==> config.mk <==
export PLATFORM = ihp-sg13g2
export DESIGN_NAME = mcycle_unit
export DESIGN_NICKNAME = d
export VERILOG_FILES = /design/src/rtl/mcycle_unit_pkg.sv /design/src/rtl/mcycle_step.sv /design/src/rtl/mcycle_unit.sv
export SDC_FILE = /design/constraint.sdc
export NUM_CORES = 1
export LEC_CHECK = 0
export ABC_AREA = 0
export BUFFER_PORTS_ARGS = -buffer_cell sg13g2_buf_2
export CAP_MARGIN = 20
export CORE_ASPECT_RATIO = 1.75
export CORE_MARGIN = 20
export CORE_UTILIZATION = 65
export DETAILED_ROUTE_END_ITERATION = 8
export GPL_ROUTABILITY_DRIVEN = 1
export PLACE_DENSITY_LB_ADDON = 0.08
export SKIP_CTS_REPAIR_TIMING = 1
export SYNTH_ARGS = -nofsm -noshare
export SYNTH_HDL_FRONTEND = slang
export SYNTH_HIERARCHICAL = 1
export SYNTH_SLANG_ARGS = --single-unit
==> constraint.sdc <==
create_clock -name CLK -period 6.4 [get_ports CLK]
set_input_delay 0.96 -clock CLK [delete_from_list [all_inputs] [get_ports CLK]]
set_output_delay 0.96 -clock CLK [all_outputs]
set_load 0.005 [all_outputs]
==> src/rtl/mcycle_unit_pkg.sv <==
// Shared definitions for the multi-cycle multiply/divide unit.
// This package holds the FSM encoding, the operation codes and the iteration count.
package mcycle_unit_pkg;

  typedef enum logic [1:0] {
    ST_IDLE    = 2'd0,
    ST_COMPUTE = 2'd1,
    ST_DONE    = 2'd2
  } mcycle_state_e;

  localparam logic MCOP_MUL = 1'b0;
  localparam logic MCOP_DIV = 1'b1;

  localparam int unsigned MCYCLE_ITERS = 32;
  localparam int unsigned CNT_W        = 6;
  localparam logic [CNT_W-1:0] LAST_ITER = CNT_W'(MCYCLE_ITERS - 1);

endpackage

==> src/rtl/mcycle_step.sv <==
// One iteration of the shared datapath: a right-shifting shift-add for multiply,
// or a left-shifting restoring shift-subtract for divide. The block is purely combinational.
module mcycle_step
  import mcycle_unit_pkg::*;
(
  input  logic        op,
  input  logic [31:0] hi,
  input  logic [31:0] lo,
  input  logic [31:0] b,
  output logic [31:0] hi_next,
  output logic [31:0] lo_next
);

  logic [32:0] sum;
  logic [32:0] shifted;
  logic        fits;

  always_comb begin
    sum     = {1'b0, hi} + (lo[0] ? {1'b0, b} : 33'd0);
    shifted = {hi, lo[31]};
    fits    = (shifted >= {1'b0, b});
    hi_next = sum[32:1];
    lo_next = {sum[0], lo[31:1]};
    if (op == MCOP_DIV) begin
      // A difference that fits is always below the divisor, so 32-bit wrap is exact.
      if (fits) begin
        hi_next = shifted[31:0] - b;
        lo_next = {lo[30:0], 1'b1};
      end else begin
        hi_next = shifted[31:0];
        lo_next = {lo[30:0], 1'b0};
      end
    end
  end

endmodule

==> src/rtl/mcycle_unit.sv <==
// Multi-cycle unsigned multiply (with optional accumulate and long result) and divide unit.
// An operation takes 32 iterations; the unit stalls the pipeline through Busy and flags results with Done.
module mcycle_unit
  import mcycle_unit_pkg::*;
(
  input  logic          CLK,
  input  logic          Reset,
  input  logic          Start,
  input  logic          MCycleOp,
  input  logic          MCAdd,
  input  logic          MCLong,
  input  logic [31:0]   Operand1,
  input  logic [31:0]   Operand2,
  input  logic [31:0]   Operand3,
  output logic [31:0]   Result1,
  output logic [31:0]   Result2,
  output logic          Busy,
  output logic          Done,
  output mcycle_state_e State
);

  mcycle_state_e    state, state_next;
  logic [CNT_W-1:0] cnt;
  logic             op_q, long_q;
  logic [31:0]      hi_q, lo_q, b_q;
  logic [31:0]      hi_next, lo_next;
  logic             load, step, finish;

  assign State = state;

  mcycle_step u_step (
    .op      (op_q),
    .hi      (hi_q),
    .lo      (lo_q),
    .b       (b_q),
    .hi_next (hi_next),
    .lo_next (lo_next)
  );

  always_ff @(posedge CLK or posedge Reset) begin
    if (Reset) state <= ST_IDLE;
    else       state <= state_next;
  end

  always_comb begin
    state_next = state;
    Busy       = 1'b0;
    Done       = 1'b0;
    load       = 1'b0;
    step       = 1'b0;
    finish     = 1'b0;
    case (state)
      ST_IDLE: begin
        if (Start) begin
          Busy       = 1'b1;
          load       = 1'b1;
          state_next = ST_COMPUTE;
        end
      end
      ST_COMPUTE: begin
        Busy = 1'b1;
        step = 1'b1;
        if (cnt == LAST_ITER) begin
          finish     = 1'b1;
          state_next = ST_DONE;
        end
      end
      ST_DONE: begin
        Done = 1'b1;
        if (Start) begin
          Busy       = 1'b1;
          load       = 1'b1;
          state_next = ST_COMPUTE;
        end else begin
          state_next = ST_IDLE;
        end
      end
      default: state_next = ST_IDLE;
    endcase
  end

  // The accumulate addend is preloaded into the high word. It then shifts down
  // into the low word and is added into the product as the iterations run.
  always_ff @(posedge CLK or posedge Reset) begin
    if (Reset) begin
      cnt     <= '0;
      op_q    <= 1'b0;
      long_q  <= 1'b0;
      hi_q    <= '0;
      lo_q    <= '0;
      b_q     <= '0;
      Result1 <= '0;
      Result2 <= '0;
    end else if (load) begin
      cnt    <= '0;
      op_q   <= MCycleOp;
      long_q <= MCLong;
      lo_q   <= Operand1;
      b_q    <= Operand2;
      hi_q   <= (MCycleOp == MCOP_MUL && MCAdd) ? Operand3 : 32'd0;
    end else if (step) begin
      cnt  <= cnt + CNT_W'(1);
      hi_q <= hi_next;
      lo_q <= lo_next;
      if (finish) begin
        Result1 <= lo_next;
        Result2 <= (op_q == MCOP_MUL && !long_q) ? 32'd0 : hi_next;
      end
    end
  end

endmodule

==> impl_metrics.prom, run 1 <==
# TYPE chip_impl_metric gauge
chip_impl_metric{name="vias",unit=""} 12528
chip_impl_metric{name="drv_fanout",unit=""} 1
chip_impl_metric{name="drc_errors",unit=""} 0
chip_impl_metric{name="netlist_instances",unit=""} 1563
chip_impl_info{name="unrepaired_setup_endpoints_after_global_routing",value="no"} 1
chip_impl_metric{name="wl_per_cell",unit="um"} 29.3
chip_impl_metric{name="final_min_period_over_clock_period",unit="%"} 51.6
chip_impl_metric{name="synth.lib_cells_used.distinct",unit=""} 39
chip_impl_info{name="cp-end-kind",value="register"} 1
chip_impl_metric{name="metal2Wirelength",unit="mm"} 27.9
chip_impl_metric{name="clock_tree.buffer_depth",unit=""} 3
chip_impl_metric{name="grt_use_total",unit="%"} 13.3
chip_impl_metric{name="gr-total-overflow",unit=""} 0
chip_impl_metric{name="finished_layout_cells",unit=""} 1816
chip_impl_metric{name="antenna_violating_nets_post_route",unit=""} 0
chip_impl_metric{name="detail_route.first_pass.iterations",unit=""} 5
chip_impl_metric{name="cts.sink_count",unit=""} 170
chip_impl_metric{name="max_slew_headroom",unit="%"} 82.5
chip_impl_metric{name="clock_pin_slew_on_the_worst_setup_and_hold_paths",unit="ns"} 0.03
chip_impl_info{name="holdCritPathClass",value="register to register"} 1
chip_impl_metric{name="detailed_place_hpwl",unit="mm"} 41.7
chip_impl_info{name="setup.worst_path.class",value="register to register"} 1
chip_impl_metric{name="area_growth",unit="%"} 11.8
chip_impl_info{name="violations",value="fanout limit"} 1
chip_impl_metric{name="syn_area_per_cell",unit="um^2"} 14.7
chip_impl_metric{name="finalWeightedCongestion",unit=""} 0.584
chip_impl_metric{name="fp.dieH",unit="um"} 289
chip_impl_metric{name="clkLatencyLatePin",unit="ns"} 0.38
chip_impl_metric{name="final_layout_size_suffix_gt1_share",unit="%"} 12.8
chip_impl_metric{name="synth.yosys.warnings",unit=""} 4
chip_impl_metric{name="pin_count_of_the_biggest_net_entering_global_routing",unit=""} 17
chip_impl_info{name="synthFlopType",value="dfrbpq_1"} 1
chip_impl_metric{name="placement.cell_area",unit="um^2"} 24100
chip_impl_metric{name="synth_area",unit="um^2"} 23000
chip_impl_metric{name="drt_iter0_drc",unit=""} 1200
chip_impl_metric{name="maxSlewViolCount",unit=""} 0
chip_impl_info{name="tritoncts",value="done"} 1
chip_impl_metric{name="antenna_found_initial",unit=""} 0
chip_impl_info{name="outcome",value="finished with violations"} 1
chip_impl_metric{name="final.min_clock_period",unit="ns"} 3.30
chip_impl_metric{name="finalHoldViolCount",unit=""} 0
chip_impl_metric{name="finalSetupViolations",unit=""} 0
chip_impl_metric{name="grt_first_pass_wirelength",unit="mm"} 81.8
chip_impl_metric{name="cts-htree-levels",unit=""} 5
chip_impl_metric{name="worstMarginPinSlew",unit="ns"} 0.440
chip_impl_metric{name="tritoncts_buffers",unit=""} 49
chip_impl_metric{name="antenna_cells",unit=""} 0
chip_impl_metric{name="postSynthRegisterBits",unit=""} 170
chip_impl_metric{name="critPathMaxFanout",unit=""} 8
chip_impl_metric{name="design_area",unit="um^2"} 25700
chip_impl_metric{name="grt_pass1_vias",unit=""} 11618
chip_impl_metric{name="cp.required",unit="ns"} 6.65
chip_impl_metric{name="row_count",unit=""} 65
chip_impl_info{name="cts-root-buf",value="buf_8"} 1
chip_impl_metric{name="synth_seq_area_share",unit="%"} 36.3
chip_impl_metric{name="core",unit="um^2"} 34800
chip_impl_metric{name="floorplan.die_area",unit="um^2"} 52600
chip_impl_metric{name="nets_in_the_synthesized_netlist",unit=""} 1665
chip_impl_metric{name="final_util",unit="%"} 73.8
chip_impl_metric{name="placed_cells",unit=""} 1757
chip_impl_metric{name="final.setup.tns",unit="ns"} 0
chip_impl_metric{name="route.detailed.vias_per_inst",unit=""} 6.90
chip_impl_metric{name="floorplan.initialDensity",unit="%"} 66.0
chip_impl_metric{name="final_routed_wirelength_across_all_metal_layers",unit="mm"} 53.3
chip_impl_metric{name="timing.max_cap.violations",unit=""} 0
chip_impl_metric{name="nets",unit=""} 1910
chip_impl_metric{name="die_width",unit="um"} 182
chip_impl_metric{name="dr_wl_metal3",unit="mm"} 19.8
chip_impl_info{name="worstSetupStartpointType",value="register"} 1
chip_impl_metric{name="top_level_ports",unit=""} 170
chip_impl_metric{name="critical_path_arrival",unit="ns"} 3.56
chip_impl_metric{name="route.metal4.wl",unit="mm"} 5.53
chip_impl_metric{name="timing.clock.skew",unit="ns"} 0.0130
chip_impl_metric{name="portbufs",unit=""} 169
chip_impl_metric{name="tapcell.inserted",unit=""} 0
chip_impl_metric{name="clock.fmax",unit="GHz"} 0.303
-- layout make-up --
| class | instances | area, um^2 |
|---|---|---|
| clock inverters | 10 | 54.4 |
| flip-flops and latches | 170 | 8330 |
| clock buffers | 49 | 1500 |
| fillers | 1615 | 9110 |
| multi-input cells | 1124 | 12300 |
| repair buffers | 343 | 2800 |
| inverters | 120 | 668 |
-- cells in the final DEF (no fill, tap or decap) --
cell type	instances
xnor2_1	91
or2_1	9
buf_16	16
inv_1	128
nand2b_1	35
nand3_1	88
mux2_1	142
buf_2	169
and2_1	11
a22oi_1	80
buf_1	174
or3_1	5
nand4_1	20
nor2b_1	57
nor4_2	4
nor3_2	2
or2_2	3
and2_2	1
nor3_1	24
or4_1	2
a21oi_2	1
inv_8	1
dfrbpq_1	170
and3_1	8
nor2_2	1
and4_1	3
a21o_1	18
a21oi_1	90
nor2_1	104
buf_8	33
nand3b_1	4
nor4_1	5
o21ai_1	169
inv_2	1
xor2_1	32
nand2_1	94
nand2_2	1
a221oi_1	20
-- critical path: stages (launching register included) --
cell      delay, ns
dfrbpq_1       0.28
nand2b_1       0.12
a221oi_1       0.31
o21ai_1        0.16
nand4_1        0.15
nand4_1        0.26
nand4_1        0.10
nand4_1        0.23
nor4_2         0.19
nor3_2         0.08
o21ai_1        0.24
buf_1          0.20
buf_1          0.21
nand4_1        0.18
xnor2_1        0.13
mux2_1         0.15
o21ai_1        0.12
a22oi_1        0.08
-- cell usage after synthesis (all sizes together), types with 57 or more instances --
cell type	n	area share [%]
xnor2	91	5.8
nand3	88	3.5
a21oi	91	3.6
buf	149	7.1
o21ai	169	6.7
a22oi	80	3.8
inv	120	2.9
nor2	105	3.3
dfrbpq	170	36
nor2b	57	2.3
nand2	95	3.0
mux2	142	11
-- state kept, by name, summed over array words and instances (netlist names) --
| register | count |
|---|---|
| b_q | 32 |
| Result2 | 32 |
| hi_q | 32 |
| State | 2 |
| lo_q | 32 |
| op_q | 1 |
| long_q | 1 |
| cnt | 6 |
| Result1 | 32 |
-- path summary, 6_finish.rpt --
path	cells after the start	to	start	slack [ns]
setup / recovery	17	hi_q[27]	hi_q[0]	3.10
hold / removal	2	lo_q[9]	lo_q[9]	0.31
setup reg to reg	17	hi_q[27]	hi_q[0]	3.10
hold reg to reg	2	lo_q[9]	lo_q[9]	0.31
max in group asynchronous	9	Result1[13]	Reset	3.94
min in group asynchronous	2	Result1[27]	Reset	0.84
-- cells by family (layout without fill, tap and decap cells) --
kind of cell	Yosys count	count (layout)	synth area share [%]
AO/OA/AOI/OAI	378	378	16.3
XOR/XNOR	123	123	7.77
buffers and inverters	269	522	10.1
flip-flops	170	170	36.3
multiplexers	142	142	11.2
AND/OR/NAND/NOR	481	481	18.4
-- metal layers --
layer / vias to the layer above / share of wire, % / track usage (%)
Metal2: 5773 / 52 / 37.5
Metal5: - / 0.013 / 0
Metal1: 5984 / - / -
Metal4: 2 / 10 / 1.14
Metal3: 769 / 37 / 17.0
-- per-stage QoR --
| step | hold slack (ns) | setup WS, ns |
|---|---|---|
| floorplan | 0.272 | 2.34 |
| global placement | 0.299 | 3.28 |
| detailed placement | 0.307 | 3.16 |
| CTS | 0.315 | 3.13 |
| global route | 0.323 | 2.81 |
| finish | 0.313 | 3.10 |
Power of run 1 is left out: the tool's default activity adds up to more than one toggle a clock period on the data nets, which glitch-free logic cannot reach.
==> inputs of run 2 (changes only) <==
Settings changed: CORE_UTILIZATION 65 to 60.
Clock period 6.4 ns to 3.3 ns, I/O delays scaled along.
==> run 2 against run 1 <==
The flow still finishes with violations (fanout limit). Non-clock buffer count up 22. Global-route usage down 0.85 points. Utilization down 4.5 points. Clock skew up 0.0024 ns. Final area up 0.71%. First-iteration DRC count down 19%. Sequential share of layout area down 0.23 points. Via count down 1.3%. Critical endpoint is now Result2[3]. Largest cell class unchanged.
==> impl_metrics.prom, run 2 (synthesis results as in run 1) <==
# TYPE chip_impl_metric gauge
chip_impl_metric{name="drt_iter0_drc",unit=""} 978
chip_impl_metric{name="row_count",unit=""} 67
chip_impl_metric{name="grt_pass1_vias",unit=""} 11616
chip_impl_metric{name="final_critical_path_setup_slack",unit="ns"} 0.260
chip_impl_metric{name="detail_route.first_pass.iterations",unit=""} 5
chip_impl_info{name="holdCritPathClass",value="primary input to register"} 1
chip_impl_metric{name="vias",unit=""} 12360
chip_impl_metric{name="cts-htree-levels",unit=""} 5
chip_impl_metric{name="final_layout_size_suffix_gt1_share",unit="%"} 13.1
chip_impl_info{name="mostFrequentLayoutCells",value="buf_1, buf_2, dfrbpq_1"} 1
chip_impl_metric{name="finalSetupViolations",unit=""} 0
chip_impl_metric{name="hold_slack",unit="ns"} 0.295
chip_impl_metric{name="drv_fanout",unit=""} 1
chip_impl_metric{name="portbufs",unit=""} 169
chip_impl_metric{name="timing.max_cap.violations",unit=""} 0
chip_impl_metric{name="core",unit="um^2"} 37300
chip_impl_metric{name="critPathMaxFanout",unit=""} 8
chip_impl_metric{name="clkLatencyLatePin",unit="ns"} 0.38
chip_impl_metric{name="final.setup.tns",unit="ns"} 0
chip_impl_metric{name="antenna_violating_nets_post_route",unit=""} 0
chip_impl_metric{name="maxSlewViolCount",unit=""} 0
chip_impl_metric{name="clock_pin_slew_on_the_worst_setup_and_hold_paths",unit="ns"} 0.03
chip_impl_metric{name="final.min_clock_period",unit="ns"} 3.04
chip_impl_info{name="cp-end-kind",value="register"} 1
chip_impl_metric{name="timing.reg2reg.setup_slack",unit="ns"} 0.26
chip_impl_metric{name="pin_count_of_the_biggest_net_entering_global_routing",unit=""} 17
chip_impl_metric{name="drc_errors",unit=""} 0
chip_impl_metric{name="wl_per_cell",unit="um"} 28.9
chip_impl_metric{name="finalWeightedCongestion",unit=""} 0.551
chip_impl_info{name="violations",value="fanout limit"} 1
chip_impl_info{name="unrepaired_setup_endpoints_after_global_routing",value="no"} 1
chip_impl_metric{name="grt_use_total",unit="%"} 12.5
chip_impl_metric{name="grt_first_pass_wirelength",unit="mm"} 81.3
chip_impl_metric{name="die_width",unit="um"} 188
chip_impl_metric{name="finished_layout_cells",unit=""} 1838
chip_impl_metric{name="placed_cells",unit=""} 1778
chip_impl_metric{name="floorplan.initialDensity",unit="%"} 61.5
chip_impl_metric{name="tritoncts_buffers",unit=""} 49
chip_impl_metric{name="gr-total-overflow",unit=""} 0
chip_impl_metric{name="cts.sink_count",unit=""} 170
chip_impl_metric{name="clock.fmax",unit="GHz"} 0.329
chip_impl_metric{name="tapcell.inserted",unit=""} 0
chip_impl_metric{name="max_slew_headroom",unit="%"} 83.0
chip_impl_metric{name="clock_tree.buffer_depth",unit=""} 3
chip_impl_metric{name="top_level_ports",unit=""} 170
chip_impl_metric{name="critical_path_arrival",unit="ns"} 3.30
chip_impl_info{name="tritoncts",value="done"} 1
chip_impl_metric{name="route.detailed.vias_per_inst",unit=""} 6.72
chip_impl_info{name="layout_commonest_cell",value="buf_1"} 1
chip_impl_metric{name="finalHoldViolCount",unit=""} 0
chip_impl_metric{name="antenna_found_initial",unit=""} 0
chip_impl_metric{name="cp.required",unit="ns"} 3.56
chip_impl_info{name="worstSetupStartpointType",value="register"} 1
chip_impl_metric{name="detailed_place_hpwl",unit="mm"} 42.8
chip_impl_metric{name="final_min_period_over_clock_period",unit="%"} 92.1
chip_impl_metric{name="final_routed_wirelength_across_all_metal_layers",unit="mm"} 53.1
chip_impl_metric{name="floorplan.die_area",unit="um^2"} 56100
chip_impl_metric{name="worstMarginPinSlew",unit="ns"} 0.426
chip_impl_info{name="cts-root-buf",value="buf_8"} 1
chip_impl_info{name="outcome",value="finished with violations"} 1
chip_impl_metric{name="dp_worst_setup_slack",unit="ns"} 0.235
chip_impl_info{name="setup.worst_path.class",value="register to register"} 1
chip_impl_metric{name="area_growth",unit="%"} 12.6
chip_impl_metric{name="antenna_cells",unit=""} 0
chip_impl_metric{name="fp.dieH",unit="um"} 299
chip_impl_metric{name="nets",unit=""} 1932
chip_impl_metric{name="timing.clock.skew",unit="ns"} 0.0154
==> run 2: changes by cell type in the layout (fill, tap and decap cells not counted) <==
cell    previous run  this run
nor4_1             5         4
buf_1            174       190
nor4_2             4         5
buf_2            169       175
inv_1            128       127
inv_2              1         2
==> run 2: final timing paths <==
path	start	to	cells after the start
setup / recovery	hi_q[0]	Result2[3]	17
min in group asynchronous	Reset	Result1[28]	3
setup reg to reg	hi_q[0]	Result2[3]	17
hold / removal	Operand3[21]	hi_q[21]	3
max in group asynchronous	Reset	hi_q[21]	6
hold reg to reg	Result2[29]	Result2[29]	1
==> run 2: critical path, cell delays in order, from the launching register on <==
cell and delay (ns):
dfrbpq_1 0.26, nand2b_1 0.11, a221oi_1 0.27, o21ai_1 0.14
nand4_1 0.14, nand4_1 0.27, nand4_1 0.11, nand4_1 0.22
nor4_2 0.19, nor3_2 0.08, o21ai_1 0.12, buf_1 0.13
buf_1 0.21, nand3_1 0.13, xnor2_1 0.15, a21oi_1 0.13
nor2b_1 0.13, mux2_1 0.11
==> run 2: metrics by stage <==
step / utilization (%) / cell area [um^2]
final: 69.3 / 25900
after detailed placement: 65.1 / 24300
after global routing: 69.3 / 25900
after floorplan: - / 23000
after global placement: 65.1 / 24300
after CTS: 69.2 / 25800
==> run 2: layout make-up <==
cell class              count  area (um^2)
multi-input cells        1124        12300
fillers                  1908        11500
flip-flops and latches    170         8330
repair buffers            365         2970
clock buffers              49         1500
inverters                 120          670
clock inverters            10         54.4
==> run 2: metal layers <==
layer | up-vias | share of wire, % | wire, um | GRT usage, %
Metal5 | - | 0.030 | 16 | 0
Metal2 | 5661 | 52 | 27700 | 34.7
Metal1 | 6023 | - | - | -
Metal4 | 10 | 9.5 | 5030 | 0.924
Metal3 | 666 | 38 | 20400 | 16.5
Power of run 2 is left out for the same reason.
==> inputs of run 3 (changes only) <==
Settings changed: SETUP_SLACK_MARGIN from default to 0.2.
Clock period 3.3 ns to 2.9 ns, I/O delays scaled along.
==> run 3 against run 2 <==
The run still ends with fanout limit unresolved. Critical path type unchanged. Wire length increased by 4.6%. Highest routed layer unchanged. Sequential share of layout area down 1.2 points. Clock skew decreased by 0.0032 ns. Fmax increased by 11%. First-iteration DRC count increased by 9.0%. Utilization grew 2.9 points.
==> impl_metrics.prom, run 3 (synthesis results as in run 1) <==
# TYPE chip_impl_metric gauge
chip_impl_metric{name="detail_route.first_pass.iterations",unit=""} 5
chip_impl_metric{name="die_width",unit="um"} 188
chip_impl_metric{name="final_util",unit="%"} 72.2
chip_impl_metric{name="antenna_violating_nets_post_route",unit=""} 0
chip_impl_metric{name="max_slew_headroom",unit="%"} 81.0
chip_impl_info{name="regToRegEndpoint",value="Result2[25]"} 1
chip_impl_info{name="r2r_startpoint",value="b_q[15]"} 1
chip_impl_metric{name="clock_pin_slew_on_the_worst_setup_and_hold_paths",unit="ns"} 0.03
chip_impl_metric{name="area_growth",unit="%"} 17.3
chip_impl_metric{name="antenna_found_initial",unit=""} 0
chip_impl_metric{name="tritoncts_buffers",unit=""} 49
chip_impl_metric{name="drc_errors",unit=""} 0
chip_impl_metric{name="core",unit="um^2"} 37300
chip_impl_metric{name="timing.max_cap.violations",unit=""} 0
chip_impl_metric{name="pin_count_of_the_biggest_net_entering_global_routing",unit=""} 17
chip_impl_info{name="mostFrequentLayoutCells",value="buf_1, buf_2, o21ai_1"} 1
chip_impl_info{name="cp-startpoint",value="b_q[15]"} 1
chip_impl_info{name="cts-root-buf",value="buf_8"} 1
chip_impl_metric{name="fp.dieH",unit="um"} 299
chip_impl_metric{name="critical_path_arrival",unit="ns"} 3.00
chip_impl_metric{name="grt_use_total",unit="%"} 12.8
chip_impl_metric{name="maxSlewViolCount",unit=""} 0
chip_impl_metric{name="grt_first_pass_wirelength",unit="mm"} 83.3
chip_impl_metric{name="final.min_clock_period",unit="ns"} 2.74
chip_impl_metric{name="finalWeightedCongestion",unit=""} 0.558
chip_impl_info{name="timing.hold.worst_endpoint",value="hi_q[4]"} 1
chip_impl_metric{name="tapcell.inserted",unit=""} 0
chip_impl_metric{name="fill_cell_instance_count_of_the_final_layout",unit=""} 1800
chip_impl_metric{name="nets",unit=""} 2011
chip_impl_metric{name="clkLatencyLatePin",unit="ns"} 0.38
chip_impl_metric{name="drt_iter0_drc",unit=""} 1066
chip_impl_info{name="hold_path.startpoint",value="Operand3[4]"} 1
chip_impl_metric{name="route.detailed.vias_per_inst",unit=""} 6.72
chip_impl_info{name="tritoncts",value="done"} 1
chip_impl_metric{name="hold-path-cell-count",unit=""} 3
chip_impl_metric{name="cts.sink_count",unit=""} 170
chip_impl_info{name="violations",value="fanout limit"} 1
chip_impl_metric{name="finalSetupViolations",unit=""} 0
chip_impl_metric{name="row_count",unit=""} 67
chip_impl_metric{name="finished_layout_cells",unit=""} 1917
chip_impl_metric{name="clock.fmax",unit="GHz"} 0.365
chip_impl_metric{name="floorplan.die_area",unit="um^2"} 56100
chip_impl_metric{name="portbufs",unit=""} 169
chip_impl_info{name="setup.worst_path.class",value="register to register"} 1
chip_impl_metric{name="timing.clock.skew",unit="ns"} 0.0122
chip_impl_metric{name="drv_fanout",unit=""} 1
chip_impl_metric{name="timing.reg2reg.setup_slack",unit="ns"} 0.16
chip_impl_metric{name="wl_per_cell",unit="um"} 29.0
chip_impl_metric{name="top_level_ports",unit=""} 170
chip_impl_metric{name="final_routed_wirelength_across_all_metal_layers",unit="mm"} 55.6
chip_impl_metric{name="finalHoldViolCount",unit=""} 0
chip_impl_metric{name="gr-total-overflow",unit=""} 0
chip_impl_info{name="outcome",value="finished with violations"} 1
chip_impl_metric{name="grt_pass1_vias",unit=""} 11776
chip_impl_metric{name="cts-htree-levels",unit=""} 5
chip_impl_info{name="cp-end-kind",value="register"} 1
chip_impl_metric{name="clock_tree.buffer_depth",unit=""} 3
chip_impl_metric{name="final_layout_size_suffix_gt1_share",unit="%"} 17.4
chip_impl_info{name="layout_commonest_cell",value="buf_1"} 1
chip_impl_metric{name="worstMarginPinSlew",unit="ns"} 0.477
chip_impl_metric{name="cp.required",unit="ns"} 3.16
chip_impl_metric{name="final.setup.tns",unit="ns"} 0
chip_impl_metric{name="antenna_cells",unit=""} 0
chip_impl_metric{name="critPathMaxFanout",unit=""} 8
chip_impl_info{name="unrepaired_setup_endpoints_after_global_routing",value="yes"} 1
chip_impl_metric{name="floorplan.initialDensity",unit="%"} 61.5
chip_impl_metric{name="detailed_place_hpwl",unit="mm"} 43.3
chip_impl_metric{name="vias",unit=""} 12890
chip_impl_metric{name="placed_cells",unit=""} 1811
chip_impl_metric{name="final_min_period_over_clock_period",unit="%"} 94.5
chip_impl_metric{name="length_in_cells_of_the_worst_reg_to_reg_path",unit=""} 22
chip_impl_info{name="worstSetupStartpointType",value="register"} 1
chip_impl_info{name="holdCritPathClass",value="primary input to register"} 1
[run 3: layout make-up]
type	count	area (um^2)	share of cell area, %
Multi-Input combinational cell	1124	12500	46.5
Timing Repair Buffer	444	3830	14.2
Sequential cell	170	8360	31.0
Clock buffer	49	1500	5.58
Inverter	120	673	2.50
Clock inverter	10	54.4	0.202
[run 3: worst max path at each step]
stage | slack (ns) | to | depth (start not counted)
floorplan | 0.47 | Result2[10] | 21
global placement | 0.02 | Result2[10] | 17
detailed placement | -0.04 | Result2[10] | 17
CTS | -0.06 | Result2[10] | 17
global route | -0.04 | Result2[25] | 22
finish | 0.16 | Result2[25] | 22
[run 3: critical path, cell delays in order (launching register included)]
cell      delay, ns
dfrbpq_2       0.20
buf_1          0.08
xor2_1         0.12
nor4_2         0.15
buf_1          0.11
nand3_1        0.08
o21ai_1        0.06
buf_2          0.12
o21ai_1        0.08
buf_2          0.11
nand4_1        0.05
nand4_1        0.12
buf_2          0.12
nor4_2         0.12
nor3_2         0.09
o21ai_1        0.13
buf_4          0.16
buf_8          0.10
nand3_1        0.10
xnor2_1        0.11
o21ai_1        0.16
nor2b_2        0.15
mux2_1         0.10
[run 3: through the flow]
| step | cell area [um^2] | hold slack, ns | worst slack (ns) |
|---|---|---|---|
| after floorplan | 23000 | 0.272 | 0.465 |
| after global placement | 24600 | 0.299 | 0.0236 |
| after detailed placement | 24600 | 0.306 | -0.0392 |
| after CTS | 26100 | 0.198 | -0.0601 |
| after global routing | 26900 | 0.190 | -0.0370 |
| final | 26900 | 0.228 | 0.160 |
[run 3: metal layers]
metal   vias up  wire (um)  track usage, %
Metal1     6192          -               -
Metal3      733      21000            16.8
Metal5        -         90               0
Metal2     5956      29200            36.1
Metal4        9       5330           0.924
Power of run 3 is left out for the same reason.
